Note: the PDK is modified. The flow below ran on IHP SG13G2 with a modified .lib file, in which the cells' delays, pin capacitances and power were randomly rescaled. The results are therefore not those of the original IHP SG13G2. The other PDK files (.lef, .gds, wire RC) are unchanged.

===== src/rtl/mmio_pkg.sv =====
// Shared definitions for the timer MMIO slice: base addresses, register offsets,
// CTRL bit indices, STATUS field positions and the timer_cmp FSM state type.
package mmio_pkg;

    localparam logic [63:0] TIMER_ADDR     = 64'hb000_0000;
    localparam logic [63:0] TIMER_CMP_BASE = 64'hb000_0008;

    // Register offsets from the timer_cmp base address.
    localparam logic [63:0] REG_MTIMECMP = 64'h00;
    localparam logic [63:0] REG_PERIOD   = 64'h08;
    localparam logic [63:0] REG_CTRL     = 64'h10;
    localparam logic [63:0] REG_STATUS   = 64'h18;

    // CTRL bit indices.
    localparam int unsigned CTRL_EN       = 0;
    localparam int unsigned CTRL_PERIODIC = 1;
    localparam int unsigned CTRL_IE       = 2;
    localparam int unsigned CTRL_W        = 3;

    // STATUS field positions.
    localparam int unsigned STATUS_PENDING_BIT = 0;
    localparam int unsigned STATUS_OVR_LSB     = 8;
    localparam int unsigned STATUS_OVR_W       = 8;
    localparam int unsigned STATUS_STATE_LSB   = 16;
    localparam int unsigned STATUS_STATE_W     = 2;

    typedef enum logic [1:0] {
        StIdle  = 2'd0,
        StArmed = 2'd1,
        StFired = 2'd2
    } cmp_state_e;

endpackage


===== src/rtl/mmio_reg64.sv =====
// 64-bit MMIO register with per-byte write enables and a synchronous reset value.
// Ports:
//   clk, rstn        clock, synchronous active-low reset
//   we, wmask, wdata software store (byte mask honoured)
//   ld, ld_data      hardware load (e.g. periodic reload)
//   q                current register value
// When ld and we coincide, the hardware load forms the base value and the bytes
// selected by wmask are then overwritten by software data.
module mmio_reg64 #(
    parameter logic [63:0] ResetVal = '0
) (
    input  logic        clk,
    input  logic        rstn,
    input  logic        we,
    input  logic [7:0]  wmask,
    input  logic [63:0] wdata,
    input  logic        ld,
    input  logic [63:0] ld_data,
    output logic [63:0] q
);

    logic [63:0] q_q;
    logic [63:0] q_d;
    logic [63:0] base;

    always_comb begin
        base = ld ? ld_data : q_q;
        q_d  = base;
        for (int i = 0; i < 8; i++) begin
            if (we && wmask[i]) begin
                q_d[i*8 +: 8] = wdata[i*8 +: 8];
            end
        end
    end

    always_ff @(posedge clk) begin
        if (!rstn) begin
            q_q <= ResetVal;
        end else begin
            q_q <= q_d;
        end
    end

    assign q = q_q;

endmodule


===== src/rtl/timer_cmp.sv =====
// Timer-compare and interrupt unit. Compares mtime against MTIMECMP, latches a
// pending flag, counts overruns and drives a level interrupt. Supports one-shot
// and periodic auto-reload.
// Ports:
//   clk, rstn            clock, synchronous active-low reset
//   mtime                free-running 64-bit time from the timer block
//   ren, raddr, rdata    load port (rdata combinational, 0 when idle/unmapped)
//   wen, waddr, wdata,
//   wmask                store port with byte enables
//   irq                  level interrupt = pending & ie (registered)
module timer_cmp
    import mmio_pkg::*;
#(
    parameter logic [63:0] BASE = TIMER_CMP_BASE
) (
    input  logic        clk,
    input  logic        rstn,
    input  logic [63:0] mtime,
    input  logic        ren,
    input  logic [63:0] raddr,
    output logic [63:0] rdata,
    input  logic        wen,
    input  logic [63:0] waddr,
    input  logic [63:0] wdata,
    input  logic [7:0]  wmask,
    output logic        irq
);

    localparam logic [63:0] AddrCmp    = BASE + REG_MTIMECMP;
    localparam logic [63:0] AddrPeriod = BASE + REG_PERIOD;
    localparam logic [63:0] AddrCtrl   = BASE + REG_CTRL;
    localparam logic [63:0] AddrStatus = BASE + REG_STATUS;

    logic [63:0]       cmp_q;
    logic [63:0]       period_q;
    logic [CTRL_W-1:0] ctrl_q;
    logic [CTRL_W-1:0] ctrl_d;
    logic              pending_q;
    logic              pending_d;
    logic [7:0]        overrun_q;
    logic [7:0]        overrun_d;
    cmp_state_e        state_q;

    logic sel_cmp;
    logic sel_period;
    logic wr_cmp;
    logic wr_ctrl;
    logic w1c;
    logic hit;
    logic fire;
    logic reload;
    logic [63:0] status_rd;

    always_comb begin
        sel_cmp    = wen && (waddr == AddrCmp);
        sel_period = wen && (waddr == AddrPeriod);
        wr_cmp     = sel_cmp && (wmask != 8'h00);
        wr_ctrl    = wen && (waddr == AddrCtrl) && wmask[0];
        w1c        = wen && (waddr == AddrStatus) && wmask[0] && wdata[STATUS_PENDING_BIT];

        ctrl_d = wr_ctrl ? wdata[CTRL_W-1:0] : ctrl_q;

        // Compare uses the pre-write MTIMECMP; a same-cycle en=0 write suppresses the hit.
        hit    = (mtime >= cmp_q);
        fire   = (state_q == StArmed) && hit && ctrl_d[CTRL_EN];
        reload = fire && ctrl_q[CTRL_PERIODIC] && (period_q != 64'd0);

        // Set beats W1C; W1C still clears overrun in that cycle.
        pending_d = fire | (pending_q & ~w1c);
        overrun_d = overrun_q;
        if (w1c) begin
            overrun_d = 8'd0;
        end else if (fire && pending_q && (overrun_q != 8'hFF)) begin
            overrun_d = overrun_q + 8'd1;
        end
    end

    mmio_reg64 #(
        .ResetVal ('1)
    ) u_mtimecmp (
        .clk     (clk),
        .rstn    (rstn),
        .we      (sel_cmp),
        .wmask   (wmask),
        .wdata   (wdata),
        .ld      (reload),
        .ld_data (cmp_q + period_q),
        .q       (cmp_q)
    );

    mmio_reg64 #(
        .ResetVal ('0)
    ) u_period (
        .clk     (clk),
        .rstn    (rstn),
        .we      (sel_period),
        .wmask   (wmask),
        .wdata   (wdata),
        .ld      (1'b0),
        .ld_data (64'd0),
        .q       (period_q)
    );

    always_ff @(posedge clk) begin
        if (!rstn) begin
            state_q   <= StIdle;
            ctrl_q    <= '0;
            pending_q <= 1'b0;
            overrun_q <= 8'd0;
            irq       <= 1'b0;
        end else begin
            ctrl_q    <= ctrl_d;
            pending_q <= pending_d;
            overrun_q <= overrun_d;
            irq       <= pending_d & ctrl_d[CTRL_IE];
            if (!ctrl_d[CTRL_EN]) begin
                state_q <= StIdle;
            end else begin
                unique case (state_q)
                    StIdle:  state_q <= StArmed;
                    // A same-cycle MTIMECMP write re-arms, so only fall to FIRED without one.
                    StArmed: if (fire && !reload && !wr_cmp) state_q <= StFired;
                    StFired: if (wr_cmp) state_q <= StArmed;
                    default: state_q <= StIdle;
                endcase
            end
        end
    end

    always_comb begin
        status_rd = 64'd0;
        status_rd[STATUS_PENDING_BIT] = pending_q;
        status_rd[STATUS_OVR_LSB +: STATUS_OVR_W] = overrun_q;
        status_rd[STATUS_STATE_LSB +: STATUS_STATE_W] = state_q;

        rdata = 64'd0;
        if (ren) begin
            if (raddr == AddrCmp) begin
                rdata = cmp_q;
            end else if (raddr == AddrPeriod) begin
                rdata = period_q;
            end else if (raddr == AddrCtrl) begin
                rdata = {{(64 - CTRL_W){1'b0}}, ctrl_q};
            end else if (raddr == AddrStatus) begin
                rdata = status_rd;
            end
        end
    end

endmodule

===== config.mk =====
export PLATFORM = ihp-sg13g2
export DESIGN_NAME = timer_cmp
export DESIGN_NICKNAME = d
export VERILOG_FILES = /design/src/rtl/mmio_pkg.sv /design/src/rtl/mmio_reg64.sv /design/src/rtl/timer_cmp.sv
export SDC_FILE = /design/constraint.sdc
export NUM_CORES = 1
export LEC_CHECK = 0
export ABC_AREA = 0
export BUFFER_PORTS_ARGS = -buffer_cell sg13g2_buf_2
export CORE_AREA = 18 18 178 340
export CTS_CLUSTER_SIZE = 4
export DETAILED_ROUTE_END_ITERATION = 7
export DIE_AREA = 0 0 196 358
export GPL_TIMING_DRIVEN = 1
export LIB_FILES = /design/modified/sg13g2_stdcell_typ_1p20V_25C.lib
export PLACE_DENSITY = 0.73
export SLEW_MARGIN = 20
export SYNTH_ARGS = -nofsm -noshare
export SYNTH_HDL_FRONTEND = slang
export SYNTH_SLANG_ARGS = --single-unit

===== constraint.sdc =====
create_clock -name clk -period 3.46 [get_ports clk]
set_input_delay 0.692 -clock clk [delete_from_list [all_inputs] [get_ports clk]]
set_output_delay 0.692 -clock clk [all_outputs]
set_load 0.02 [all_outputs]

===== ihp-sg13g2_excerpts/config.mk =====
# Excerpt of ihp-sg13g2/config.mk
# A value set with ?= is a default, which the design's own settings replace.
export DONT_USE_CELLS += \
sg13g2_lgcp_1 \
sg13g2_sighold \
sg13g2_slgcp_1 \
sg13g2_dfrbp_2
export MIN_ROUTING_LAYER    ?= Metal2
export MAX_ROUTING_LAYER    ?= Metal5

===== ihp-sg13g2_excerpts/tech.lef =====
# Excerpt of ihp-sg13g2/lef/sg13g2_tech.lef
LAYER Metal2
  TYPE ROUTING ;
  DIRECTION VERTICAL ;
  PITCH 0.48 ;
  WIDTH 0.20 ;
END Metal2
LAYER Metal3
  TYPE ROUTING ;
  DIRECTION HORIZONTAL ;
  PITCH 0.42 ;
  WIDTH 0.20 ;
END Metal3
LAYER Metal4
  TYPE ROUTING ;
  DIRECTION VERTICAL ;
  PITCH 0.48 ;
  WIDTH 0.20 ;
END Metal4
LAYER Metal5
  TYPE ROUTING ;
  DIRECTION HORIZONTAL ;
  PITCH 0.42 ;
  WIDTH 0.20 ;
END Metal5
# Excerpt of ihp-sg13g2/lef/sg13g2_stdcell.lef
SITE CoreSite
  CLASS CORE ;
  SIZE 0.48 BY 3.78 ;
END CoreSite

===== ihp-sg13g2_excerpts/setRC.tcl =====
# Excerpt of ihp-sg13g2/setRC.tcl
# kohm/um and pF/um, for estimates until the routed wires are extracted.
set_layer_rc -layer Metal2 -resistance 2.53519E-03 -capacitance 1.69121E-04
set_layer_rc -layer Metal3 -resistance 1.54329E-03 -capacitance 1.82832E-04
set_layer_rc -layer Metal4 -resistance 6.31424E-04 -capacitance 1.66454E-04
set_layer_rc -layer Metal5 -resistance 6.84051E-04 -capacitance 8.57431E-05
set_wire_rc -signal -resistance 2.07259E-03 -capacitance 1.73072E-04
set_wire_rc -clock -resistance 2.48603E-03 -capacitance 1.44812E-04

===== ihp-sg13g2_excerpts/modified/cells.lib =====
/* modified .lib: these are not the original PDK's values */
/* An excerpt, not the whole library; the values are the modified ones that the flow read. It holds,
   for a selection of cell families, the type with the most instances after synthesis of run 1. It
   also covers part of the worst setup path after synthesis of run 1. Delay tables are given for
   some arcs of that path, cut to the rows and columns near its slews and loads. Of an arc's
   conditions, only those that set its delay on the path are kept. Further tables are examples, with
   their first few index points only. Other cells, attributes and tables are omitted. */
/* /design/modified/sg13g2_stdcell_typ_1p20V_25C.lib (modified) */
library (sg13g2_stdcell_typ_1p20V_25C) {
  delay_model : table_lookup;
  capacitive_load_unit (1,pf);
  leakage_power_unit : "1pW";
  time_unit : "1ns";
  voltage_unit : "1V";
  input_threshold_pct_fall : 50;
  input_threshold_pct_rise : 50;
  nom_voltage : 1.2;
  output_threshold_pct_fall : 50;
  output_threshold_pct_rise : 50;
  slew_lower_threshold_pct_fall : 20;
  slew_lower_threshold_pct_rise : 20;
  slew_upper_threshold_pct_fall : 80;
  slew_upper_threshold_pct_rise : 80;
  power_lut_template (POWER_7x7ds1) {
    variable_1 : input_transition_time;
    variable_2 : total_output_net_capacitance;
  }
  lu_table_template (TIMING_DELAY_7x7ds1) {
    variable_1 : input_net_transition;
    variable_2 : total_output_net_capacitance;
  }
  power_lut_template (passive_POWER_7x1ds1) {
    variable_1 : input_transition_time;
  }
  cell (sg13g2_a21oi_1) {
    area : 9.072;
    cell_leakage_power : 175.15;
    pin (Y) {
      direction : "output";
      function : "!((A1*A2)+B1)";
      timing () {
        related_pin : "A1";
        timing_sense : negative_unate;
        timing_type : combinational;
        cell_rise (TIMING_DELAY_7x7ds1) {
          index_1 ("0.0186, 0.0966");
          index_2 ("0.001, 0.0234");
          values ( \
            "0.0417501, 0.159046", \
            "0.0646565, 0.187934" \
          );
        }
      }
    }
    pin (A1) {
      direction : "input";
      capacitance : 0.00268239;
      rise_capacitance : 0.00265747;
      fall_capacitance : 0.00270731;
    }
    pin (A2) {
      direction : "input";
      capacitance : 0.00271405;
      rise_capacitance : 0.00275528;
      fall_capacitance : 0.00267281;
    }
    pin (B1) {
      direction : "input";
      capacitance : 0.00256168;
      rise_capacitance : 0.00262443;
      fall_capacitance : 0.00249893;
    }
  }
  cell (sg13g2_and2_1) {
    area : 9.072;
    cell_leakage_power : 396.317;
    pin (X) {
      direction : "output";
      function : "(A*B)";
      timing () {
        related_pin : "B";
        timing_sense : positive_unate;
        timing_type : combinational;
        cell_rise (TIMING_DELAY_7x7ds1) {
          index_1 ("0.0186, 0.0966, 0.174");
          index_2 ("0.001, 0.0234");
          values ( \
            "0.102045, 0.201178", \
            "0.146566, 0.246836", \
            "0.176918, 0.278914" \
          );
        }
      }
    }
    pin (A) {
      direction : "input";
      capacitance : 0.00287309;
      rise_capacitance : 0.00287514;
      fall_capacitance : 0.00287104;
    }
    pin (B) {
      direction : "input";
      capacitance : 0.00286582;
      rise_capacitance : 0.00292613;
      fall_capacitance : 0.0028055;
    }
  }
  cell (sg13g2_buf_1) {
    area : 7.2576;
    cell_leakage_power : 231.666;
    pin (X) {
      direction : "output";
      function : "A";
    }
    pin (A) {
      direction : "input";
      capacitance : 0.00276134;
      rise_capacitance : 0.00279713;
      fall_capacitance : 0.00272554;
    }
  }
  cell (sg13g2_buf_2) {
    area : 9.072;
    pin (X) {
      direction : "output";
      function : "A";
      timing () {
        related_pin : "A";
        timing_sense : positive_unate;
        timing_type : combinational;
        cell_rise (TIMING_DELAY_7x7ds1) {
          index_1 ("0.0186, 0.0966");
          index_2 ("0.001, 0.0468, 0.078");
          values ( \
            "0.0515828, 0.116106, 0.15637", \
            "0.0860277, 0.151545, 0.191765" \
          );
        }
      }
    }
    pin (A) {
      direction : "input";
      capacitance : 0.0031955;
      rise_capacitance : 0.00324886;
      fall_capacitance : 0.00314213;
    }
  }
  cell (sg13g2_dfrbpq_1) {
    area : 48.9888;
    cell_leakage_power : 929.139;
    pin (Q) {
      direction : "output";
      function : "IQ";
      timing () {
        related_pin : "CLK";
        timing_sense : non_unate;
        timing_type : rising_edge;
        cell_rise (TIMING_DELAY_7x7ds1) {
          index_1 ("0.0186, 0.0966, 0.174");
          index_2 ("0.001, 0.0234, 0.039");
          values ( \
            "0.128176, 0.181676, 0.217195", \
            "0.158984, 0.212956, 0.24857", \
            "0.180033, 0.233905, 0.26951" \
          );
        }
      }
    }
    pin (CLK) {
      direction : "input";
      capacitance : 0.00282507;
      rise_capacitance : 0.00302874;
      fall_capacitance : 0.00258746;
      internal_power () {
        rise_power (passive_POWER_7x1ds1) {
          index_1 ("0.0186, 0.0966");
          values ( \
            "0.0159074, 0.0153511" \
          );
        }
      }
    }
    pin (D) {
      direction : "input";
      capacitance : 0.00144801;
      rise_capacitance : 0.00143772;
      fall_capacitance : 0.00145831;
    }
    pin (RESET_B) {
      direction : "input";
      capacitance : 0.00518839;
      rise_capacitance : 0.00519852;
      fall_capacitance : 0.00517995;
    }
    ff (IQ,IQN) {
      clear : "RESET_B'";
      clocked_on : "CLK";
      next_state : "D";
    }
  }
  cell (sg13g2_inv_1) {
    area : 5.4432;
    cell_leakage_power : 108.996;
    pin (Y) {
      direction : "output";
      function : "!(A)";
      timing () {
        related_pin : "A";
        timing_sense : negative_unate;
        timing_type : combinational;
        cell_rise (TIMING_DELAY_7x7ds1) {
          index_1 ("0.0186, 0.0966, 0.174");
          index_2 ("0.001, 0.0234");
          values ( \
            "0.0176856, 0.0730113", \
            "0.0342567, 0.109546", \
            "0.042535, 0.138486" \
          );
        }
      }
    }
    pin (A) {
      direction : "input";
      capacitance : 0.00338359;
      rise_capacitance : 0.00344466;
      fall_capacitance : 0.00332254;
    }
  }
  cell (sg13g2_mux2_1) {
    area : 18.144;
    cell_leakage_power : 711.92;
    pin (X) {
      direction : "output";
      function : "(!S*A0)+(S*A1)";
      timing () {
        related_pin : "S";
        timing_sense : negative_unate;
        timing_type : combinational;
        when : "(A0 * !A1)";
        cell_rise (TIMING_DELAY_7x7ds1) {
          index_1 ("0.0186, 0.0966");
          index_2 ("0.001, 0.0234");
          values ( \
            "0.130585, 0.208829", \
            "0.168215, 0.246576" \
          );
        }
      }
    }
    pin (A0) {
      direction : "input";
      capacitance : 0.00236347;
      rise_capacitance : 0.00239956;
      fall_capacitance : 0.00232737;
    }
    pin (A1) {
      direction : "input";
      capacitance : 0.00245192;
      rise_capacitance : 0.00248787;
      fall_capacitance : 0.00241597;
    }
    pin (S) {
      direction : "input";
      capacitance : 0.00429276;
      rise_capacitance : 0.0043321;
      fall_capacitance : 0.00425343;
    }
  }
  cell (sg13g2_nand2_1) {
    area : 7.2576;
    cell_leakage_power : 119.431;
    pin (Y) {
      direction : "output";
      function : "!(A*B)";
    }
    pin (A) {
      direction : "input";
      capacitance : 0.00239532;
      rise_capacitance : 0.00242994;
      fall_capacitance : 0.0023607;
    }
    pin (B) {
      direction : "input";
      capacitance : 0.00247184;
      rise_capacitance : 0.0025697;
      fall_capacitance : 0.00237397;
    }
  }
  cell (sg13g2_nand3_1) {
    area : 9.072;
    pin (Y) {
      direction : "output";
      function : "!(A*B*C)";
      timing () {
        related_pin : "A";
        timing_sense : negative_unate;
        timing_type : combinational;
        cell_fall (TIMING_DELAY_7x7ds1) {
          index_1 ("0.0186, 0.0966");
          index_2 ("0.001, 0.0234");
          values ( \
            "0.047444, 0.194662", \
            "0.0749742, 0.234447" \
          );
        }
      }
    }
    pin (A) {
      direction : "input";
      capacitance : 0.00239021;
      rise_capacitance : 0.00242006;
      fall_capacitance : 0.00236035;
    }
    pin (B) {
      direction : "input";
      capacitance : 0.00249788;
      rise_capacitance : 0.00258538;
      fall_capacitance : 0.00241038;
    }
    pin (C) {
      direction : "input";
      capacitance : 0.00247271;
      rise_capacitance : 0.00257321;
      fall_capacitance : 0.00237221;
    }
  }
  cell (sg13g2_nor2_1) {
    area : 7.2576;
    cell_leakage_power : 134.336;
    pin (Y) {
      direction : "output";
      function : "!(A+B)";
      internal_power () {
        related_pin : "B";
        rise_power (POWER_7x7ds1) {
          index_1 ("0.0186, 0.0966");
          index_2 ("0.001, 0.0234");
          values ( \
            "0.00191086, 0.00226826", \
            "0.0018395, 0.00205158" \
          );
        }
      }
    }
    pin (A) {
      direction : "input";
      capacitance : 0.00310149;
      rise_capacitance : 0.00307242;
      fall_capacitance : 0.00313056;
    }
    pin (B) {
      direction : "input";
      capacitance : 0.00297744;
      rise_capacitance : 0.00305263;
      fall_capacitance : 0.00290225;
    }
  }
  cell (sg13g2_nor4_1) {
    area : 10.8864;
    pin (Y) {
      direction : "output";
      function : "!(A+B+C+D)";
      timing () {
        related_pin : "A";
        timing_sense : negative_unate;
        timing_type : combinational;
        cell_rise (TIMING_DELAY_7x7ds1) {
          index_1 ("0.0186, 0.0966, 0.174");
          index_2 ("0.001, 0.0234");
          values ( \
            "0.112394, 0.371124", \
            "0.136926, 0.396413", \
            "0.153272, 0.415143" \
          );
        }
      }
    }
    pin (A) {
      direction : "input";
      capacitance : 0.00304648;
      rise_capacitance : 0.00301145;
      fall_capacitance : 0.00308151;
    }
    pin (B) {
      direction : "input";
      capacitance : 0.00306306;
      rise_capacitance : 0.00305375;
      fall_capacitance : 0.00307236;
    }
    pin (C) {
      direction : "input";
      capacitance : 0.00303178;
      rise_capacitance : 0.00304589;
      fall_capacitance : 0.00301765;
    }
    pin (D) {
      direction : "input";
      capacitance : 0.00288924;
      rise_capacitance : 0.00298295;
      fall_capacitance : 0.00279554;
    }
  }
  cell (sg13g2_o21ai_1) {
    area : 9.072;
    cell_leakage_power : 326.731;
    pin (Y) {
      direction : "output";
      function : "!((A1+A2)*B1)";
      timing () {
        related_pin : "A1";
        timing_sense : negative_unate;
        timing_type : combinational;
        cell_rise (TIMING_DELAY_7x7ds1) {
          index_1 ("0.0186, 0.0966");
          index_2 ("0.001, 0.0234, 0.039");
          values ( \
            "0.0949149, 0.31755, 0.469997", \
            "0.135395, 0.363565, 0.516414" \
          );
        }
      }
      internal_power () {
        related_pin : "B1";
        rise_power (POWER_7x7ds1) {
          index_1 ("0.0186, 0.0966, 0.174");
          index_2 ("0.001, 0.0234, 0.039");
          values ( \
            "0.0027273, 0.00355435, 0.00354208", \
            "0.00248032, 0.00317425, 0.00323701", \
            "0.0027191, 0.0029413, 0.00316088" \
          );
        }
      }
    }
    pin (A1) {
      direction : "input";
      capacitance : 0.00320297;
      rise_capacitance : 0.00329097;
      fall_capacitance : 0.00311497;
    }
    pin (A2) {
      direction : "input";
      capacitance : 0.00317357;
      rise_capacitance : 0.00335116;
      fall_capacitance : 0.00299598;
    }
    pin (B1) {
      direction : "input";
      capacitance : 0.00304915;
      rise_capacitance : 0.00313464;
      fall_capacitance : 0.00296366;
    }
  }
  cell (sg13g2_or2_1) {
    area : 9.072;
    cell_leakage_power : 282.642;
    pin (X) {
      direction : "output";
      function : "(A+B)";
    }
    pin (A) {
      direction : "input";
      capacitance : 0.00286375;
      rise_capacitance : 0.00285279;
      fall_capacitance : 0.0028747;
    }
    pin (B) {
      direction : "input";
      capacitance : 0.00266466;
      rise_capacitance : 0.00272479;
      fall_capacitance : 0.00260451;
    }
  }
  cell (sg13g2_or3_1) {
    area : 12.7008;
    pin (X) {
      direction : "output";
      function : "(A+B+C)";
      timing () {
        related_pin : "C";
        timing_sense : positive_unate;
        timing_type : combinational;
        cell_fall (TIMING_DELAY_7x7ds1) {
          index_1 ("0.0186, 0.0966");
          index_2 ("0.001, 0.0234");
          values ( \
            "0.118272, 0.196728", \
            "0.14837, 0.22751" \
          );
        }
      }
    }
    pin (A) {
      direction : "input";
      capacitance : 0.00300931;
      rise_capacitance : 0.00302158;
      fall_capacitance : 0.00299705;
    }
    pin (B) {
      direction : "input";
      capacitance : 0.00293205;
      rise_capacitance : 0.00297468;
      fall_capacitance : 0.00288942;
    }
    pin (C) {
      direction : "input";
      capacitance : 0.00278757;
      rise_capacitance : 0.00289929;
      fall_capacitance : 0.00267586;
    }
  }
  cell (sg13g2_tiehi) {
    area : 7.2576;
    cell_leakage_power : 81.2925;
    pin (L_HI) {
      direction : "output";
      function : "1";
    }
  }
  cell (sg13g2_xnor2_1) {
    area : 14.5152;
    cell_leakage_power : 463.545;
    pin (Y) {
      direction : "output";
      function : "!(A^B)";
      timing () {
        related_pin : "A";
        timing_sense : non_unate;
        timing_type : combinational;
        cell_rise (TIMING_DELAY_7x7ds1) {
          index_1 ("0.0186, 0.0966");
          index_2 ("0.001, 0.0234, 0.039");
          values ( \
            "0.042429, 0.145404, 0.215551", \
            "0.0639115, 0.170495, 0.240926" \
          );
        }
      }
    }
    pin (A) {
      direction : "input";
      capacitance : 0.00573423;
      rise_capacitance : 0.00576808;
      fall_capacitance : 0.00570037;
    }
    pin (B) {
      direction : "input";
      capacitance : 0.00519008;
      rise_capacitance : 0.0052118;
      fall_capacitance : 0.00516835;
    }
  }
}

# results with the modified .lib
======== After elaboration in Yosys (flattened, before gate mapping) ========
Cells that the tools add are included.
operators by class
  div/mod/pow operators ................... 0
  add/sub/neg operators ................... 2
  bitwise gates (word level) .............. 5
  reduce and logical (&&, ||, !) cells .... 48
  equal/unequal tests ..................... 13
  shift-type cells ........................ 0
  $mul .................................... 0
  multiplexer cells ....................... 18
  magnitude comparators ................... 1
operators by type and width
  operator              number
  $eq 64x32->1 const B  8
  $mux 64               4
  $add 64x64->64        1
  $ge 64x64->1          1
  $mux 8                8
  $reduce_bool 64->1    1
  $mux 18               2
  $logic_and 1x1->1     32
  $reduce_bool 2->1     8
  $add 8x1->8 const B   1
  $ne 8x8->1 const B    1
  $reduce_bool 8->1     1
  $pmux 2 s3            1
  $mux 2                2
  $reduce_and 2->1      2
  $mux 3                1
  $and 1x1->1           2
  $eq 2x1->1 const B    1
  $eq 2x2->1 const B    1
  $logic_not 1->1       2
  $logic_not 2->1       1
  $ne 2x1->1 const B    1
  $ne 2x2->1 const B    1
  $not 1->1             2
  other kinds (2)       2
storage, ports and cells
  memory bits (writable) .................. 0
  input bits .............................. 268
  bits in read-only memories .............. 0
  latch bits .............................. 0
  register bits ........................... 143
  memories kept ........................... 0

======== Depth between registers and ports, before layout ========
Gate-level depths: netlist of run 1.
  depth after elaboration ................. 12
  depth in mapped cells ................... 20

======== Cells and area by module ========
From an unflattened synthesis of run 1, not the netlist that was laid out.
unflattened totals
  cells, all modules ...................... 2055
  area total of the unflattened synthesis .. 25746.8 um^2
by module, submodules not included
  module                    area an instance (um^2)  cells each  instances
  timer_cmp                 13581.3                  1335        1
  mmio_reg64 at u_mtimecmp  6285.1                   361         1
  mmio_reg64 at u_period    5880.5                   359         1

======== Least setup slack after synthesis of run 1 ========
Ideal clock, no wire load.
  path type ............................... input -> register
  from .................................... input waddr[45]
  to ...................................... register u_mtimecmp.q_q[62] (netlist: u_mtimecmp.q[62])
  arrival time ............................ 2.890 ns
  slack ................................... 0.471 ns
  stages on the path ...................... 18
  path buffers ............................ 6
  setup time .............................. 0.099 ns
  cells stage by stage .................... nor4_1 > and2_1 > nand3_1 > or4_1 > or2_1 > or3_1 > buf_1 > mux2_1 > and2_1 > buf_1 > and3_1 > buf_2 > or2_1 > buf_2 > buf_2 > buf_1 > and4_1 > nor3_1
on the way
  word-level cells in the longest chain between the ends .. 8
  elaborated cells between the ends (all ways) .. 12
  classes of those cells .................. 2 x eq/ne; 2 x mux; 8 x reduce/logical
RTL lines
  element                             line              RTL
  start: declaration                  timer_cmp.sv:23   input logic [63:0] waddr,
  $eq 64x32->1                        timer_cmp.sv:58   wr_ctrl = wen && (waddr == AddrCtrl) && wmask[0];
  $logic_and 1x1->1 (2 in a row)      timer_cmp.sv:58
  $mux 3                              timer_cmp.sv:61   ctrl_d = wr_ctrl ? wdata[CTRL_W-1:0] : ctrl_q;
  $logic_and 1x1->1                   timer_cmp.sv:65   fire = (state_q == StArmed) && hit && ctrl_d[CTRL_EN];
  $logic_and 1x1->1 (2 in a row)      timer_cmp.sv:66   reload = fire && ctrl_q[CTRL_PERIODIC] && (period_q != 64'd0);
  $reduce_bool 2->1 (no source line)  n/a
  end signal: assignment              mmio_reg64.sv:38  q_q <= ResetVal;
  end signal: assignment              mmio_reg64.sv:40  q_q <= q_d;
  end: declaration                    mmio_reg64.sv:22  logic [63:0] q_q;
Parallel ways exist; a longest one is shown, timed or not.
A chain may end at the register's enable or synchronous reset.

======== Worst setup path in the final report of run 1 ========
  from .................................... input raddr[28]
  to ...................................... output rdata[33]
on the way
  word-level cells in the longest chain between the ends .. 4
  elaborated cells between the ends (all ways) .. 5
  classes of those cells .................. 2 x eq/ne; 3 x mux
RTL lines
  element             line              RTL
  start: declaration  timer_cmp.sv:20   input logic [63:0] raddr,
  $eq 64x32->1        timer_cmp.sv:140  end else if (raddr == AddrPeriod) begin
  $mux 64             timer_cmp.sv:140
  $mux 64 (*)         timer_cmp.sv:138  if (raddr == AddrCmp) begin
  $mux 64 (*)         timer_cmp.sv:137  if (ren) begin
  end: declaration    timer_cmp.sv:21   output logic [63:0] rdata,
Mark *: on every way between the ends. The rest lies on a longest branch, timed or not.

======== The excerpt's cells in the synthesized netlist of run 1 ========
instances and area
  cell                           number  total area (um^2)
  o21ai_1                        256     2322.4
  nor2_1                         252     1828.9
  buf_1                          227     1647.5
  a21oi_1                        180     1633.0
  nand2_1                        172     1248.3
  dfrbpq_1                       143     7005.4
  inv_1                          97      528.0
  xnor2_1                        85      1233.8
  nor4_1                         59      642.3
  nand3_1                        54      489.9
  and2_1                         53      480.8
  buf_2                          21      190.5
  or2_1                          21      190.5
  or3_1                          9       114.3
  mux2_1                         4       72.6
  tiehi                          1       7.3
  types not in the excerpt (20)  475     5606.2
  total                          2109    25241.6

======== Slew, load and delay along the worst setup path after synthesis of run 1 ========
Ideal clock, no wire load.
launch
  path type ............................... input -> register
  arrival at the input port ............... 0.6920 ns
arcs
  cell     arc     transitions   input slew (ns)  fanout  output load (pF)  cell delay (ns)  arrival at the output (ns)
  nor4_1   A -> Y  fall -> rise  0.0000           1       0.0029            0.1288           0.8208
  and2_1   B -> X  rise -> rise  0.1083           1       0.0024            0.1575           0.9783
  nand3_1  A -> Y  rise -> fall  0.0392           1       0.0030            0.0680           1.0464
  or4_1    A -> X  fall -> fall  0.0637           2       0.0052            0.2287           1.2751
  or2_1    B -> X  fall -> fall  0.0517           2       0.0045            0.1153           1.3903
  or3_1    C -> X  fall -> fall  0.0345           1       0.0027            0.1305           1.5208
  buf_1    A -> X  fall -> fall  0.0354           3       0.0128            0.0818           1.6026
  mux2_1   S -> X  fall -> rise  0.0451           2       0.0054            0.1589           1.7615
  and2_1   A -> X  rise -> rise  0.0465           1       0.0028            0.1200           1.8816
  buf_1    A -> X  rise -> rise  0.0383           4       0.0105            0.0791           1.9607
  and3_1   C -> X  rise -> rise  0.0488           1       0.0032            0.1754           2.1360
  buf_2    A -> X  rise -> rise  0.0496           7       0.0209            0.0935           2.2295
  or2_1    A -> X  rise -> rise  0.0502           1       0.0032            0.0820           2.3115
  buf_2    A -> X  rise -> rise  0.0277           8       0.0229            0.0864           2.3979
  buf_2    A -> X  rise -> rise  0.0531           10      0.0255            0.1015           2.4994
  buf_1    A -> X  rise -> rise  0.0583           10      0.0256            0.1277           2.6271
  and4_1   A -> X  rise -> rise  0.1038           1       0.0031            0.2216           2.8487
  nor3_1   B -> Y  rise -> fall  0.0577           1       0.0015            0.0414           2.8901
at the end point
  arrival time ............................ 2.8901 ns
  required time ........................... 3.3614 ns
  slack ................................... 0.4713 ns

# results with the modified .lib
==> results.md, run 1 <==
* Top FF cell, synth: dfrbpq_1
* First-pass detailed-route iteration total at 5
* Register area at 7005 µm²
* Max Fanout on Critical Path at 8
* Most used routing layer: Metal2
* CP startpoint kind: primary input
* Layout area overhead at 23.01%
* Pre-CTS WS at approximately 140 ps
* GR Util Metal2 at 37.16%
* Max Fclk at 306.1 MHz
* Endpoint type of the worst setup path: output port
* Total Routing Usage GR at 14.40%
* Hold Crit Class: reg -> reg
* Endpoints failing setup at 0
* Num CTS Buffers at 49
* Status: finished with violations
* Pin count of the biggest net entering global routing at 17
* Final min period at 3267 ps
* RePlAce Congestion at 0.6463
* Area contributors post-synth: dfrbpq_1, o21ai_1, nor2_1
* Cells after synthesis at 2109
* Worst setup margin at 192.7 ps
* Tap cells at 0
* Via density at 6.506
* Synth top area share at between 20 and 30%
* Setup_tns at 0 ps
* Routed length on Metal2 at 36780 µm
* LEAKAGE at ~2.2 µW
* Detail Route Metal4 WL at 8134 µm
* Synth area leader: dfrbpq_1
* Hold wc startpoint: state_q[0]
* HPWL Detailed at 64150 µm
* Global Route Metal3 Usage at 20.95%
* Drt wl/cell at about 30 µm
* Commonest non-fill, non-tap cell in the layout: buf_2
* NumNets Final at 2829
* Max-capacitance violation count at 0
* Starting DRT DRC Count at 1456
* Metal4 GRT Util at 1.557%
* DRT antenna net count at 0
* Fraction of layout cells with a size suffix above 1 at 16.39%
* Diodes inserted at 0
* Tcrit/Tclk final at 94.43%
* Power Dens Cells at 200.3 nW/µm²
* Clock sink count at 143
* H-tree depth at 5
* Worst skew pair latency at ~290 ps
* DRC Markers at 0
* Grt ovf at 0
* Register bit total from synthesis at 143
* Core Area at 50600 µm²
* Mean Syn Cell Area at 11.97 µm²
* Reg-to-Reg Start: u_mtimecmp.q[0]
* CP arrival at roughly 2600 ps
* Reg2Reg Depth at 16
* Wirelength, routed at slightly below 80000 µm
* Failing checks: fanout limit
* Clock transition at path regs at 20 ps
* Die width at about 200 µm
* Vias in the first global route at about 16000
* Endpoints failing hold at 0
* Required @ worst endpoint at 2770 ps
* Die height at 358 µm
* Metal3 WL post-DR at approximately 32000 µm
* Initial antenna violation count at 0
* Max VDD drop at 10.34 mV
* I/O pin cnt at 333
* Area of the multi-input gates at approximately 16000 µm²
* Register area share after synthesis at 27.75%
* Critical path type: in -> out
* Filler cell count at 2909
* RSZ-0062 raised after global routing: false
* Die area at 70170 µm²
* Global-route wire length before repair at 114700 µm
* Clock buffer depth at 3
* Slew Viols, Final at 0
* Root buffer cell: buf_16
* Worst Tran Pin Value at ~410 ps
* # port buffers at 332
* Post-Syn Area at 25250 µm²
* Row cnt at 84
* Synth warn at 1
* Worst slew margin at 83.80%
* Most frequent cells in the layout: buf_2, o21ai_1, nor2_1
* DR vias at 16750
* Cell variety after synth at 36
* Pwr Total at a little over 6000 µW
* Initial Util at approximately half
* CP startpoint: raddr[28]
* Hold path depth at 1
* Max-fanout violation count at 1
* Skew final at 13.62 ps
* Post-cts sizing count at 0
* CTS tree: done
[kinds of logic after synthesis]
group	Yosys count	synth area share, %
compound gates	614	24.10
buf+inv	354	10.07
flops	143	27.75
xor+xnor	146	8.396
other cells	1	0.02875
simple gates	847	29.36
mux	4	0.2875
[what timing repair did]
item                                    in CTS  in global routing
hold buffers                                 0                  0
setup buffers                                0                  1
endpoints found under the setup margin       0                  1
[area by class of cell]
cell class	instances	area share, %
inverter	97	1.700
timing repair buffer	516	14.28
clock buffer	64	7.595
multi-input combinational	1611	50.53
sequential	143	22.56
tie	143	3.342
[registers in the layout (all words and copies together), names as in the netlist]
signal	count
pending_q	1
irq	1
overrun_q	8
ctrl_q	3
state_q	2
u_mtimecmp.q	64
u_period.q	64
[worst max-delay path, cell delays in order]
cell,delay [ps]
buf_2,50
inv_1,20
nor4_1,160
nand4_1,150
nor4_1,150
and4_1,310
and4_1,410
buf_8,140
buf_1,150
buf_1,100
a22oi_1,70
nor2_1,70
buf_2,100
[through the flow]
step	cell area [µm²]	hold WS, ps	util [%]	instances
after floorplan	26280	224.0	-	2251
after CTS	31050	267.5	61.36	2573
final	31060	265.4	61.37	2574
after global routing	31060	278.2	61.37	2574
after detailed placement	28690	262.9	56.69	2509
after global placement	28690	255.5	56.69	2509
[cells in the mapped netlist (all sizes together) (41+ instances only)]
master,number
and2,53
inv,97
nor3,49
nor4,63
buf,257
nand2,172
dfrbpq,143
nand2b,43
nor2b,42
nand3,54
xnor2,85
a22oi,104
xor2,61
a21oi,182
nor2,254
a21o,41
o21ai,256
[where the power goes]
group	total (µW)	internal [µW]	switching, µW
logic	225	101	124
clock network	2920	2070	848
registers	3070	3070	0.00000000000145
total	6220	5250	971
[final timing paths]
path,end,slack [ps]
hold reg to reg,state_q[0],270
setup / recovery,rdata[33],190
setup reg to reg,u_mtimecmp.q[36],330
hold / removal,state_q[0],270
[routing by layer]
| layer | vias to the layer above | share of wire (%) |
|---|---|---|
| Metal1 | 8140 | - |
| Metal2 | 7613 | 48 |
| Metal3 | 986 | 42 |
| Metal4 | 7 | 11 |
| Metal5 | - | 0.089 |
Note: power is estimated with default switching activity, not from simulation.
==> run 2, diff against run 1 <==
--- a/config.mk
+++ b/config.mk
@@ -5,7 +5,6 @@
 export SDC_FILE = /design/constraint.sdc
 export NUM_CORES = 1
 export LEC_CHECK = 0
-export ABC_AREA = 0
 export BUFFER_PORTS_ARGS = -buffer_cell sg13g2_buf_2
 export CORE_AREA = 18 18 178 340
 export CTS_CLUSTER_SIZE = 4
==> constraint.sdc (replaced) <==
create_clock -name clk -period 3.9 [get_ports clk]
set_input_delay 0.78 -clock clk [delete_from_list [all_inputs] [get_ports clk]]
set_output_delay 0.78 -clock clk [all_outputs]
set_load 0.02 [all_outputs]
# results with the modified .lib
==> results.md, run 2 (synthesized netlist as in run 1, its figures left out) <==
* Hold_buf cts at 0 (unchanged)
* Num CTS Buffers at 49 (unchanged)
* Core Area at 50600 µm² (unchanged)
* Worst skew pair latency at 290 ps (about the same)
* # port buffers at 332 (unchanged)
* Diodes inserted at 0 (unchanged)
* Endpoints failing hold at 0 (unchanged)
* Worst Tran Pin Value at 534.7 ps (was 406.3 ps)
* CTS tree: done (unchanged)
* Layout area overhead at 22.57% (was 23.01%)
* Wirelength, routed at 77540 µm (was 77400 µm)
* RSZ-0062 raised after global routing: false (unchanged)
* Drt wl/cell at 30.31 µm (was 30.07 µm)
* Final instance area at 30940 µm² (was 31060 µm²)
* Clock buffer depth at 3 (unchanged)
* Max-fanout violation count at 1 (unchanged)
* Commonest non-fill, non-tap cell in the layout: buf_2 (unchanged)
* Clock sink count at 143 (unchanged)
* First-pass detailed-route iteration total at 5 (unchanged)
* Grt ovf at 0 (unchanged)
* Initial Util at 49.89% (unchanged)
* Clock transition at path regs at 20 ps (about the same)
* DRC Markers at 0 (unchanged)
* Skew final at 13.59 ps (was 13.62 ps)
* Most used routing layer: Metal2 (unchanged)
* CP startpoint kind: primary input (unchanged)
* Worst slew margin at 78.67% (was 83.80%)
* Vias in the first global route at 15580 (was 15690)
* Pin count of the biggest net entering global routing at 17 (unchanged)
* Endpoints failing setup at 0 (unchanged)
* LEAKAGE at 2.200 µW (was 2.190 µW)
* Post-cts sizing count at 0 (unchanged)
* Power Dens Cells at 178.1 nW/µm² (was 200.3 nW/µm²)
* Global-route wire length before repair at 114400 µm (was 114700 µm)
* Initial antenna violation count at 0 (unchanged)
* Setup_tns at 0 ps (unchanged)
* Max Fanout on Critical Path at 8 (unchanged)
* Max-capacitance violation count at 0 (unchanged)
* Metal4 GRT Util at 1.349% (was 1.557%)
* Max Fclk at between 200 and 300 MHz
* Root buffer cell: buf_16 (unchanged)
* CP peak stage delay at 510 ps (was 410 ps)
* GR Util Metal2 at 37.47% (was 37.16%)
* Die height at 358 µm (unchanged)
* Hold Crit Class: reg -> reg (unchanged)
* Tap cells at 0 (unchanged)
* CP arrival at 2910 ps (was 2580 ps)
* Via density at 6.543 (was 6.506)
* H-tree depth at 5 (unchanged)
* Final min period at around 3700 ps
* Status: finished with violations (unchanged)
* Failing checks: fanout limit (unchanged)
* Fraction of layout cells with a size suffix above 1 at 16.69% (was 16.39%)
* Post-CTS Repair Setup Buffers at 0 (unchanged)
* DRT antenna net count at 0 (unchanged)
* Slew Viols, Final at 0 (unchanged)
* Starting DRT DRC Count at 1442 (was 1456)
* Placed cell area at 28580 µm² (was 28690 µm²)
* Tcrit/Tclk final at 94.70%
* Critical path type: in -> out (unchanged)
* DR vias at 16740 (was 16750)
* Crit-path slowest cell: and2_1 (was and4_1)
* Endpoint type of the worst setup path: output port (unchanged)
* Core Util, Final at 61.15% (was 61.37%)
* Total Routing Usage GR at 14.45% (was 14.40%)
* Required @ worst endpoint at 3120 ps (was 2770 ps)
* Critical-path cell list: buf_2 -> inv_1 -> nor4_1 -> nand4_1 -> nor4_1 -> and4_1 -> nor2b_1 -> and2_1 -> buf_8 -> buf_1 -> a22oi_1 -> nor2_1 -> buf_2 (was buf_2 -> inv_1 -> nor4_1 -> nand4_1 -> nor4_1 -> and4_1 -> and4_1 -> buf_8 -> buf_1 -> buf_1 -> a22oi_1 -> nor2_1 -> buf_2)
* Most frequent cells in the layout: buf_2, o21ai_1, nor2_1 (unchanged)
* Global Route Metal3 Usage at 21.04% (was 20.95%)
* Max VDD drop at 9.691 mV (was 10.34 mV)
* Die width at 196 µm (unchanged)
* RePlAce Congestion at 0.6420 (was 0.6463)
* Die area at 70170 µm² (unchanged)
* HPWL Detailed at 64170 µm (was 64150 µm)
* NumNets Final at 2813 (was 2829)
* Row cnt at 84 (unchanged)
* I/O pin cnt at 333 (unchanged)
[run 2: changes by cell type in the layout (fill, tap and decap cells not counted)]
cell   previous run  this run
buf_4             1         0
buf_2           355       361
buf_1           171       150
[run 2: metrics by stage]
stage                     instances  power, µW  setup slack (ps)  hold slack [ps]
final                          2558       5512             206.5            279.6
after CTS                      2558       5517             196.4            279.6
after detailed placement       2494       2939             198.3            275.5
after global routing           2558       5609             18.66            289.8
after global placement         2494       2934             272.9            249.8
after floorplan                2251       2811             823.3            224.0
[run 2: path summary, 6_finish.rpt]
path	startpoint	end	slack (ps)	cells after the start
worst min-delay path	state_q[0]	state_q[0]	280	1
worst max register to register	u_mtimecmp.q[1]	u_mtimecmp.q[36]	330	15
worst max-delay path	raddr[28]	rdata[26]	210	13
worst min register to register	state_q[0]	state_q[0]	280	1
[run 2: area by class of cell]
cell class | count | area [µm²]
Multi-Input combinational cell | 1611 | 15690
Fill cell | 2910 | 19660
Timing Repair Buffer | 500 | 4322
Tie cell | 143 | 1038
Clock buffer | 64 | 2359
Sequential cell | 143 | 7005
Inverter | 97 | 528.0
[run 2: layer usage]
metal   routed length (µm)  vias up
Metal5                  18        -
Metal4                7091        2
Metal3               32550      933
Metal2               37880     7715
Metal1                   -     8087
[run 2: report_power, final]
| part | internal, µW | total, µW | switching (µW) |
|---|---|---|---|
| Combinational | 89.9 | 200 | 109 |
| Clock | 1840 | 2580 | 747 |
| Sequential | 2730 | 2730 | 0.00000000000125 |
| Total | 4650 | 5510 | 856 |
[run 2: worst max-delay path: cells and delay by family]
kind	cells	cell delay, ps
buffers and inverters	5	510
AO/OA/AOI/OAI	1	110
AND/OR/NAND/NOR	7	1490
==> run 3, diff against run 2 <==
--- a/config.mk
+++ b/config.mk
@@ -5,14 +5,15 @@
 export SDC_FILE = /design/constraint.sdc
 export NUM_CORES = 1
 export LEC_CHECK = 0
+export ABC_AREA = 1
 export BUFFER_PORTS_ARGS = -buffer_cell sg13g2_buf_2
-export CORE_AREA = 18 18 178 340
+export CORE_AREA = 18 18 171 325
 export CTS_CLUSTER_SIZE = 4
 export DETAILED_ROUTE_END_ITERATION = 7
-export DIE_AREA = 0 0 196 358
+export DIE_AREA = 0 0 189 343
 export GPL_TIMING_DRIVEN = 1
 export LIB_FILES = /design/modified/sg13g2_stdcell_typ_1p20V_25C.lib
-export PLACE_DENSITY = 0.73
+export PLACE_DENSITY = 0.74
 export SLEW_MARGIN = 20
 export SYNTH_ARGS = -nofsm -noshare
 export SYNTH_HDL_FRONTEND = slang
# results with the modified .lib
==> results.md, run 3 <==
* Post-cts sizing count at 0 (unchanged)
* # port buffers at 332 (unchanged)
* Combinational power share at 3.8% (was 3.6%)
* Skew final at 10.17 ps (was 13.59 ps)
* Worst slew margin at 73.52% (was 78.67%)
* Commonest cells in the netlist: inv_1, nand2_1, nor2_1 (was o21ai_1, nor2_1, buf_1)
* CP arrival at 2690 ps (was 2910 ps)
* Hold path depth at 2 (was 1)
* Power Dens Cells at 189.5 nW/µm² (was 178.1 nW/µm²)
* Clock buffer depth at 3 (unchanged)
* Hold WS at 266.8 ps (was 279.6 ps)
* Reg-to-Reg End: u_mtimecmp.q[4] (was u_mtimecmp.q[36])
* CP startpoint kind: primary input (unchanged)
* Crit path buf inv count at 4 (was 5)
* Max-fanout violation count at 1 (unchanged)
* Fraction of layout cells with a size suffix above 1 at 20.82% (was 16.69%)
* Worst Tran Pin Value at 664.1 ps (was 534.7 ps)
* Drt wl/cell at 26.62 µm (was 30.31 µm)
* Critical path type: in -> out (unchanged)
* First-pass detailed-route iteration total at 5 (unchanged)
* Total Routing Usage GR at 13.52% (was 14.45%)
* Placed cell count at 2448 (was 2494)
* Failing checks: fanout limit (unchanged)
* Endpoint type of the worst setup path: output port (unchanged)
* Pin count of the biggest net entering global routing at 17 (unchanged)
* Synth area leader: dfrbpq_1 (unchanged)
* Most frequent cell after synthesis: inv_1 (was o21ai_1)
* Hold_buf cts at 0 (unchanged)
* Status: finished with violations (unchanged)
* Diodes inserted at 0 (unchanged)
* R2r setup slk at 850 ps (was 330 ps)
* RePlAce Congestion at 0.6405 (was 0.6420)
* Clock sink count at 143 (unchanged)
* Cells after synthesis at 1990 (was 2109)
* Final min period at 3473 ps (was 3693 ps)
* Endpoints failing hold at 0 (unchanged)
* LEAKAGE at 1.907 µW (was 2.200 µW)
* Root buffer cell: buf_16 (unchanged)
* CP peak stage delay at 530 ps (was 510 ps)
* DRT antenna net count at 0 (unchanged)
* Critical-path cell list: buf_2 -> nor4_1 -> nand4_1 -> nor3_1 -> nand3_1 -> nor2_1 -> buf_4 -> buf_2 -> a22oi_1 -> nor2_1 -> buf_2 (was buf_2 -> inv_1 -> nor4_1 -> nand4_1 -> nor4_1 -> and4_1 -> nor2b_1 -> and2_1 -> buf_8 -> buf_1 -> a22oi_1 -> nor2_1 -> buf_2)
* Die area at 64830 µm² (was 70170 µm²)
* Endpoints failing setup at 0 (unchanged)
* Most frequent cell on the critical path: buf_2
* Clk pwr share at 46.7% (was 46.9%)
* Tcrit/Tclk final at 89.06% (was 94.70%)
* NumNets Final at 2767 (was 2813)
* Most frequent cells in the layout: buf_2, inv_1, nand2_1 (was buf_2, o21ai_1, nor2_1)
* Register bit total from synthesis at 143 (unchanged)
* Hold path endpoint: overrun_q[4] (was state_q[0])
* Area contributors post-synth: dfrbpq_1, a21oi_1, nand2_1 (was dfrbpq_1, o21ai_1, nor2_1)
* HPWL Detailed at 56900 µm (was 64170 µm)
* Mean Syn Cell Area at 11.47 µm² (was 11.97 µm²)
* Sequential share of power at 49.5% (about the same)
* Largest family of logic cells by synthesized area: simple AND/OR/NAND/NOR gates (unchanged)
* Num CTS Buffers at 49 (unchanged)
* Filler cell count at 2646 (was 2910)
* Commonest non-fill, non-tap cell in the layout: buf_2 (unchanged)
* Max VDD drop at 5.467 mV (was 9.691 mV)
* Sw Ratio at 15.37% (was 15.53%)
* Reg-to-Reg Start: u_mtimecmp.q[1] (unchanged)
* Post-CTS Repair Setup Buffers at 0 (unchanged)
* Max Fanout on Critical Path at 7 (was 8)
* Synth top area share at 30.70% (was 27.75%)
* Synth warn at 1 (unchanged)
* Top FF cell, synth: dfrbpq_1 (unchanged)
* Die height at 343 µm (was 358 µm)
* Initial Util at 49.45% (was 49.89%)
* Max-capacitance violation count at 0 (unchanged)
* Post-synthesis mux area share at 0% (was 0.2875%)
* Internal power at 4660 µW (was 4654 µW)
* Hold wc startpoint: overrun_q[4] (was state_q[0])
* Xor/xnor share of the synthesized area at 4.261% (was 8.396%)
* Reg2Reg Depth at 30 (was 15)
* Switching power summed over all nets at 846.5 µW (was 856.1 µW)
* H-tree depth at 5 (unchanged)
* Post-Syn Area at 22830 µm² (was 25250 µm²)
* Starting DRT DRC Count at 976 (was 1442)
* Grt ovf at 0 (unchanged)
* Global-route wire length before repair at 99940 µm (was 114400 µm)
* Slew Viols, Final at 0 (unchanged)
* Register area share after synthesis at 30.70% (was 27.75%)
* Required @ worst endpoint at 3120 ps (about the same)
* Setup_tns at 0 ps (unchanged)
* Core Area at 46160 µm² (was 50600 µm²)
* Max Fclk at 287.9 MHz (was 270.7 MHz)
* Crit-path slowest cell: nor2_1 (was and2_1)
* DRC Markers at 0 (unchanged)
* Compound-Gate Fraction of Synth Area at 20.12% (was 24.10%)
* Fraction of the mapped netlist area in simple logic gates at 34.35% (was 29.36%)
* Worst skew pair latency at 280 ps (was 290 ps)
* WP depth at 11 (was 13)
* Via density at 5.969 (was 6.543)
* Vias in the first global route at 14260 (was 15580)
* Initial antenna violation count at 0 (unchanged)
* Fin cells at 2512 (was 2558)
* Die width at 189 µm (was 196 µm)
* Row cnt at 80 (was 84)
* Tap cells at 0 (unchanged)
* Layout area overhead at 27.35% (was 22.57%)
* I/O pin cnt at 333 (unchanged)
* Cell variety after synth at 33 (was 36)
* Crit path max-delay family: simple AND/OR/NAND/NOR gates (unchanged)
* CTS tree: done (unchanged)
* Clock transition at path regs at 20 ps (about the same)
* DR vias at 14990 (was 16740)
* RSZ-0062 raised after global routing: false (unchanged)
* Wirelength, routed at 66870 µm (was 77540 µm)
* Hold Crit Class: reg -> reg (unchanged)
-- run 3: cell types whose count changed in the layout (fill, tap and decap cells not counted), sizes merged, moves of 25 or more --
cell,before,now
and2,53,12
nand3,54,79
xnor2,85,60
buf,564,484
xor2,61,7
nand2,172,350
a21oi,182,250
a221oi,31,4
inv,97,280
o21ai,256,110
-- run 3: metrics by stage --
stage / setup slack, ps / area [µm²] / total power [µW] / utilization, %
5_1_grt: 112.6 / 29070 / 5601 / 62.98
6_report: 426.8 / 29070 / 5509 / 62.98
4_1_cts: 343.3 / 29070 / 5505 / 62.98
3_5_place_dp: 264.5 / 26710 / 2947 / 57.87
2_1_floorplan: 1172 / 23860 / 2819 / -
3_3_place_gp: 315.7 / 26710 / 2943 / 57.87
-- run 3: worst max-delay path by stage --
stage,startpoint,to
after floorplan,mtime[0],u_mtimecmp.q[22]
after global placement,mtime[1],u_mtimecmp.q[17]
after detailed placement,mtime[0],u_mtimecmp.q[22]
after CTS,raddr[51],rdata[33]
after global routing,mtime[1],u_mtimecmp.q[4]
final,raddr[58],rdata[33]
-- run 3: worst register-to-register path: cells and delay by family (launching register included) --
kind | cells | stage delay (ps)
AOI/OAI and AO/OA | 7 | 690
buffers and inverters | 3 | 350
and+or+nand+nor | 20 | 1760
DFF | 1 | 190
-- run 3: power groups by stage --
stage | combinational, µW | clock, µW | sequential (µW)
finish | 209 | 2570 | 2730
global route | 228 | 2650 | 2730
CTS | 204 | 2570 | 2730
detailed placement | 203 | 0 | 2740
global placement | 198 | 0 | 2740
floorplan | 74.7 | 0 | 2740
-- run 3: per-layer routing --
metal | part of all wire, % | GRT usage [%] | wire length [µm] | up-vias
Metal3 | 39 | 18.23 | 25780 | 708
Metal4 | 8.1 | 0.6606 | 5407 | 0
Metal1 | - | - | - | 7562
Metal5 | 0 | 0 | 0 | -
Metal2 | 53 | 37.58 | 35680 | 6724
-- run 3: kinds of logic after synthesis --
logic type	count (synthesis)
AND/OR/NAND/NOR	923
AO/OA/AOI/OAI	472
buffers and inverters	384
flip-flops	143
XOR/XNOR	67
other	1
-- run 3: layout make-up --
type | instances | area, µm² | area share (%)
clock buffer | 64 | 2359 | 8.114
inverter | 280 | 1553 | 5.343
sequential | 143 | 7005 | 24.10
multi-input combinational | 1462 | 13410 | 46.13
timing repair buffer | 420 | 3705 | 12.75
tie | 143 | 1038 | 3.570
